## src/rtl/axis_snoop_pkg.sv

```systemverilog
// Shared definitions for the snoop debug framer.
//   framer_state_t      : frame sequencing states (SOF, seq, payload, length, checksum)
//   SNOOP_SOF_DEFAULT   : default start-of-frame marker byte
//   SNOOP_TRAILER_BYTES : bytes appended after the payload (len_lo, len_hi, csum)
package axis_snoop_pkg;

  typedef enum logic [2:0] {
    IDLE   = 3'd0,
    SEQ    = 3'd1,
    DATA   = 3'd2,
    LEN_LO = 3'd3,
    LEN_HI = 3'd4,
    CSUM   = 3'd5
  } framer_state_t;

  localparam logic [7:0] SNOOP_SOF_DEFAULT   = 8'hA5;
  localparam int         SNOOP_TRAILER_BYTES = 3;

endpackage

```

## src/rtl/axis_byte_out_reg.sv

```systemverilog
// Byte-wide AXIS output register with full backpressure.
// Ports:
//   clk, rst_n        : clock, asynchronous active-low reset
//   load_en           : producer offers a byte this cycle (only taken when ld=1)
//   load_data/last    : byte and TLAST flag offered
//   m_tready          : downstream ready
//   ld                : register may accept a new byte this cycle
//   m_tvalid/tdata/tlast : registered AXIS master outputs
//
// Handshake: a byte transfers on a rising edge where m_tvalid & m_tready.
// While m_tvalid & ~m_tready the register holds data/last stable; valid
// never drops without a transfer.
module axis_byte_out_reg (
  input  logic       clk,
  input  logic       rst_n,
  input  logic       load_en,
  input  logic [7:0] load_data,
  input  logic       load_last,
  input  logic       m_tready,
  output logic       ld,
  output logic       m_tvalid,
  output logic [7:0] m_tdata,
  output logic       m_tlast
);

  logic       tvalid_q, tvalid_d;
  logic [7:0] tdata_q,  tdata_d;
  logic       tlast_q,  tlast_d;

  // Register is free when empty or when its current byte leaves this cycle.
  assign ld = ~tvalid_q | m_tready;

  always_comb begin
    tvalid_d = tvalid_q;
    tdata_d  = tdata_q;
    tlast_d  = tlast_q;
    if (ld) begin
      tvalid_d = load_en;
      if (load_en) begin
        tdata_d = load_data;
        tlast_d = load_last;
      end
    end
  end

  always_ff @(posedge clk or negedge rst_n) begin
    if (!rst_n) begin
      tvalid_q <= 1'b0;
      tdata_q  <= 8'h00;
      tlast_q  <= 1'b0;
    end else begin
      tvalid_q <= tvalid_d;
      tdata_q  <= tdata_d;
      tlast_q  <= tlast_d;
    end
  end

  assign m_tvalid = tvalid_q;
  assign m_tdata  = tdata_q;
  assign m_tlast  = tlast_q;

endmodule

```

## src/rtl/axis_snoop_framer.sv

```systemverilog
// Wraps each snoop packet into a debug frame:
//   SOF, seq, payload..., len_lo, len_hi, csum (TLAST on csum)
// csum is the XOR of seq, every payload byte, len_lo and len_hi (SOF excluded).
// Ports:
//   AXIS_ACLK / AXIS_ARESETN : clock, asynchronous active-low reset
//   S_AXIS_*                 : 8-bit payload slave from the snoop FIFO
//   M_AXIS_*                 : 8-bit frame master towards the serialiser
//   FRAME_COUNT              : frames whose checksum byte has been handshaken
//   dbg_state                : current framer state
//
// Handshake: on both sides a beat transfers on a rising edge where
// TVALID & TREADY. S_AXIS_TREADY is (state==DATA) & ld and never looks at
// S_AXIS_TVALID; the master side holds its byte stable while stalled.
module axis_snoop_framer
  import axis_snoop_pkg::*;
#(
  parameter logic [7:0] SOF_BYTE  = SNOOP_SOF_DEFAULT,
  parameter int         LEN_WIDTH = 16
) (
  input  logic          AXIS_ACLK,
  input  logic          AXIS_ARESETN,
  input  logic          S_AXIS_TVALID,
  output logic          S_AXIS_TREADY,
  input  logic [7:0]    S_AXIS_TDATA,
  input  logic          S_AXIS_TLAST,
  output logic          M_AXIS_TVALID,
  input  logic          M_AXIS_TREADY,
  output logic [7:0]    M_AXIS_TDATA,
  output logic          M_AXIS_TLAST,
  output logic [31:0]   FRAME_COUNT,
  output framer_state_t dbg_state
);

  framer_state_t        state_q, state_d;
  logic [7:0]           seq_q, seq_d;
  logic [LEN_WIDTH-1:0] len_q, len_d;
  logic [7:0]           csum_q, csum_d;
  logic [31:0]          frame_count_q, frame_count_d;

  logic       ld;
  logic       load_en;
  logic [7:0] load_data;
  logic       load_last;

  axis_byte_out_reg u_out (
    .clk       (AXIS_ACLK),
    .rst_n     (AXIS_ARESETN),
    .load_en   (load_en),
    .load_data (load_data),
    .load_last (load_last),
    .m_tready  (M_AXIS_TREADY),
    .ld        (ld),
    .m_tvalid  (M_AXIS_TVALID),
    .m_tdata   (M_AXIS_TDATA),
    .m_tlast   (M_AXIS_TLAST)
  );

  assign S_AXIS_TREADY = (state_q == DATA) & ld;

  always_comb begin
    state_d       = state_q;
    seq_d         = seq_q;
    len_d         = len_q;
    csum_d        = csum_q;
    frame_count_d = frame_count_q;
    load_en       = 1'b0;
    load_data     = 8'h00;
    load_last     = 1'b0;

    if (M_AXIS_TVALID && M_AXIS_TREADY && M_AXIS_TLAST)
      frame_count_d = frame_count_q + 32'd1;

    // Everything below only moves when the output register can take a byte,
    // which is what freezes the whole frame under downstream backpressure.
    if (ld) begin
      unique case (state_q)
        IDLE: begin
          // A waiting beat only starts the frame; it is consumed in DATA.
          if (S_AXIS_TVALID) begin
            load_en   = 1'b1;
            load_data = SOF_BYTE;
            len_d     = '0;
            csum_d    = 8'h00;
            state_d   = SEQ;
          end
        end
        SEQ: begin
          load_en   = 1'b1;
          load_data = seq_q;
          csum_d    = csum_q ^ seq_q;
          state_d   = DATA;
        end
        DATA: begin
          if (S_AXIS_TVALID) begin
            load_en   = 1'b1;
            load_data = S_AXIS_TDATA;
            csum_d    = csum_q ^ S_AXIS_TDATA;
            // Saturate: oversized packets still pass through, length pins at max.
            if (len_q != '1) len_d = len_q + 1'b1;
            if (S_AXIS_TLAST) state_d = LEN_LO;
          end
        end
        LEN_LO: begin
          load_en   = 1'b1;
          load_data = len_q[7:0];
          csum_d    = csum_q ^ len_q[7:0];
          state_d   = LEN_HI;
        end
        LEN_HI: begin
          load_en   = 1'b1;
          load_data = len_q[15:8];
          csum_d    = csum_q ^ len_q[15:8];
          state_d   = CSUM;
        end
        CSUM: begin
          load_en   = 1'b1;
          load_data = csum_q;
          load_last = 1'b1;
          seq_d     = seq_q + 8'd1;
          state_d   = IDLE;
        end
        default: state_d = IDLE;
      endcase
    end
  end

  always_ff @(posedge AXIS_ACLK or negedge AXIS_ARESETN) begin
    if (!AXIS_ARESETN) begin
      state_q       <= IDLE;
      seq_q         <= 8'h00;
      len_q         <= '0;
      csum_q        <= 8'h00;
      frame_count_q <= 32'd0;
    end else begin
      state_q       <= state_d;
      seq_q         <= seq_d;
      len_q         <= len_d;
      csum_q        <= csum_d;
      frame_count_q <= frame_count_d;
    end
  end

  assign FRAME_COUNT = frame_count_q;
  assign dbg_state   = state_q;

endmodule

```

## config.mk

```make
export PLATFORM = asap7
export DESIGN_NAME = axis_snoop_framer
export DESIGN_NICKNAME = d
export VERILOG_FILES = /design/src/rtl/axis_snoop_pkg.sv /design/src/rtl/axis_byte_out_reg.sv /design/src/rtl/axis_snoop_framer.sv
export SDC_FILE = /design/constraint.sdc
export NUM_CORES = 1
export LEC_CHECK = 0
export CORE_MARGIN = 1
export CORE_UTILIZATION = 53
export CORNER = BC
export CTS_CLUSTER_SIZE = 16
export DETAILED_ROUTE_END_ITERATION = 8
export DONT_BUFFER_PORTS = 1
export PLACE_DENSITY = 0.71
export SLEW_MARGIN = 10
export SYNTH_ARGS = -nofsm -noshare
export SYNTH_HDL_FRONTEND = slang
export SYNTH_SLANG_ARGS = --single-unit
```

## constraint.sdc

```tcl
# times in ps, capacitances in fF
create_clock -name AXIS_ACLK -period 320 [get_ports AXIS_ACLK]
set_input_delay 64 -clock AXIS_ACLK [delete_from_list [all_inputs] [get_ports AXIS_ACLK]]
set_output_delay 64 -clock AXIS_ACLK [all_outputs]
set_load 0.5 [all_outputs]
```

==> flow_summary.json <==
{
  "drt_pass1_iterations": 4,
  "arrival_ps": 288,
  "floorplan.initialDensity_pct": 54.6,
  "timing.max_cap.violations": 0,
  "average_cell_area_after_synthesis_sq_um": 0.142,
  "grt_first_pass_wirelength_mm": 2.19,
  "detail_route.wl_per_cell_um": 2.16,
  "cts.htree.levels": 3,
  "register_area_sq_um": 29.2,
  "cell_types_with_the_largest_area_share_after_synthesis": "DFFASRHQNx1 43%, XNOR2x2 5.9%, AO21x1 4.7%, INVx1 4.6%, OR3x1 4.2%",
  "cts.clk_slew.worst_paths_ps": 19,
  "hp-class": "input port to flip-flop",
  "instances_no_fill": 642,
  "postRouteWirelength_mm": 1.39,
  "grt-busiest-layer": "M2",
  "area.growth.synth_to_final_pct": 9.15,
  "dp_worst_setup_slack_ps": 70.4,
  "placement_rows": 41,
  "max_slew.worst_pin.slew_ps": 163,
  "worstSetupPathType": "flip-flop to flip-flop",
  "outcome": "finished clean",
  "slew_headroom_pct": 49.1,
  "die-height_um": 13.4,
  "cts_root_buf": "BUFx4",
  "grtUsagem4_pct": 2.76,
  "drt_drc_violations_left": 0,
  "detailedPlacementHpwl_mm": 1.02,
  "async_flop_share_pct": 100,
  "cpMaxStageDelayCell": "DFFASRHQNx1",
  "route.m4.wl_um": 143,
  "clock_path_buffers": 2,
  "ys.warnings.count": 1,
  "count_of_filler_cells_inserted_in_the_layout": 674,
  "leakagePower_nw": 35.6,
  "post-route-period-util_pct": 79.2,
  "power.density_mw_per_mm2": 19300,
  "fin_util_pct": 59.6,
  "seq_area_frac_synth_pct": 42.6,
  "cts_tree": "done",
  "wirelength_m2_um": 515,
  "pin_count_of_the_biggest_net_entering_global_routing": 51,
  "m3_wirelength_um": 680,
  "hold_viol": 0,
  "die_area_sq_um": 179,
  "synthDistinctLibCells": 36,
  "num_io_pins": 59,
  "final_area_sq_um": 74.8,
  "routabilityCongestion": 0.562,
  "worst_slack_ps": 66.5,
  "antenna_cells": 0,
  "grt.total_usage_pct": 9.63,
  "endpoint_kind": "flip-flop",
  "grt-ovfl-total": 0,
  "ys_ff_latch": 77,
  "critical_path.cell_chain": "OR4x1 > OR5x1 > OR4x1 > OR5x1 > XNOR2x1",
  "slew_violations": 0,
  "final_tns_setup_ps": 0,
  "final_layout_size_suffix_gt1_share_pct": 20.4,
  "antenna_left": 0,
  "grtUsagem3_pct": 19.3,
  "ctsResizeCount": 0,
  "setup_viol_count_final": 0,
  "floorplan.core_area_sq_um": 126,
  "grt_pass1_vias": 4348,
  "detail_route.vias_per_cell": 7.60,
  "crit_required_ps": 354,
  "synth_top_area_cell": "DFFASRHQNx1",
  "fmax_ghz": 3.94,
  "insertion_delay_ps": 49,
  "detailroute.via_count": 4881,
  "postCtsSetupRepairBufs": 0,
  "postSynth.topFlopCell": "DFFASRHQNx1",
  "clock_sink_count": 77,
  "cp.buffers_inverters": 0,
  "synth_largest_type_area_fraction_pct": 42.6,
  "die_x_um": 13.4,
  "unrepaired_setup_endpoints_after_global_routing": "false",
  "cts_inserted_buffers": 9,
  "final_period_minus_worst_setup_slack_ps": 254,
  "worst_path_dominant_cell_family": "simple AND/OR/NAND/NOR gates",
  "timing.critical_path.from_type": "flip-flop",
  "first_iter_violations": 141,
  "cts_hold_buffers": 2,
  "port_buffers": 0,
  "globalRoutem2Util_pct": 21.9,
  "syn-cell-area_sq_um": 68.5,
  "multiInputGateArea_sq_um": 34.6,
  "mapped_cells": 483,
  "dp_cells": 624,
  "fin_worst_skew_ps": 3.88,
  "worst_ir_drop_vdd_mv": 4.74,
  "critical_path.max_stage_delay_ps": 53,
  "num-nets-final": 568,
  "post_dp_cell_area_sq_um": 72.8,
  "critical_path_fanouts_max": 8
}
==> final timing paths <==
kind / from / end / cells past startpoint / slack (ps)
worst min-delay path: M_AXIS_TREADY / dbg_state[2] / 2 / 24
worst max-delay path: FRAME_COUNT[4] / FRAME_COUNT[28] / 5 / 66
worst min register to register: u_out.m_tdata[3] / u_out.m_tdata[3] / 1 / 40
max in group asynchronous: AXIS_ARESETN / len_q[5] / 1 / 241
worst max register to register: FRAME_COUNT[4] / FRAME_COUNT[28] / 5 / 66
min in group asynchronous: AXIS_ARESETN / u_out.m_tdata[5] / 1 / 28
==> cell usage after synthesis, drive strengths merged (17+ instances only) <==
master / count
INV: 72
OR2: 17
NAND2: 21
OR4: 22
NOR2: 25
AO21: 37
XNOR2: 29
DFFASRHQN: 77
OR3: 36
BUF: 19
AND3: 17
==> state kept, by name, summed over array words and instances, names as in the netlist <==
signal / cells
csum_q: 8
FRAME_COUNT: 32
len_q: 16
seq_q: 8
u_out.m_tvalid: 1
u_out.m_tdata: 8
u_out.m_tlast: 1
dbg_state: 3
==> through the flow <==
step	hold slack, ps	power, mW
finish	24.2	1.44
global placement	40.0	1.18
detailed placement	40.1	1.19
global route	21.5	1.49
CTS	22.5	1.44
floorplan	37.3	1.12
==> routing by layer <==
metal	up-vias	part of all wire [%]
M1	1749	-
M2	2744	37
M3	345	49
M4	40	10
M5	3	3.3
M6	0	0.14
M7	-	0
==> power breakdown <==
| group | switching [mW] | internal, mW |
|---|---|---|
| clock network | 0.134 | 0.117 |
| registers | 0.106 | 0.415 |
| logic | 0.373 | 0.296 |
==> final cells by class <==
type                       count  share of cell area (%)
tap                           82                    3.20
sequential                    77                    39.0
clock buffer                  12                    1.93
timing repair buffer           4                   0.429
inverter                      72                    4.21
tie                           77                    4.50
multi-input combinational    314                    46.2
clock inverter                 4                   0.468
==> cells in the final DEF, fill, tap and decap left out, drive strengths merged <==
master	instances
XOR2	2
INV	76
OA211	5
DFFASRHQN	77
OR4	22
NOR2	25
OR3	36
AO21	37
AO32	3
OAI22	3
AO22	1
AND5	1
OA21	7
NAND2	21
TIEHI	77
OAI21	14
AND2	15
OA22	3
OR2	17
XNOR2	29
AOI21	12
AOI22	5
OR5	8
AOI211	8
AND4	6
OA222	15
NOR3	2
AND3	17
BUF	16
==> kinds of logic after synthesis <==
kind of cell,count (synthesis),share of synthesized area [%]
AOI/OAI and AO/OA,113,20.0
xor gates and xnor gates,31,7.34
and+or+nand+nor,170,23.1
other,1,0.0639
DFF,77,42.6
buffers and inverters,91,6.88
(Power assumes the default switching activity.)
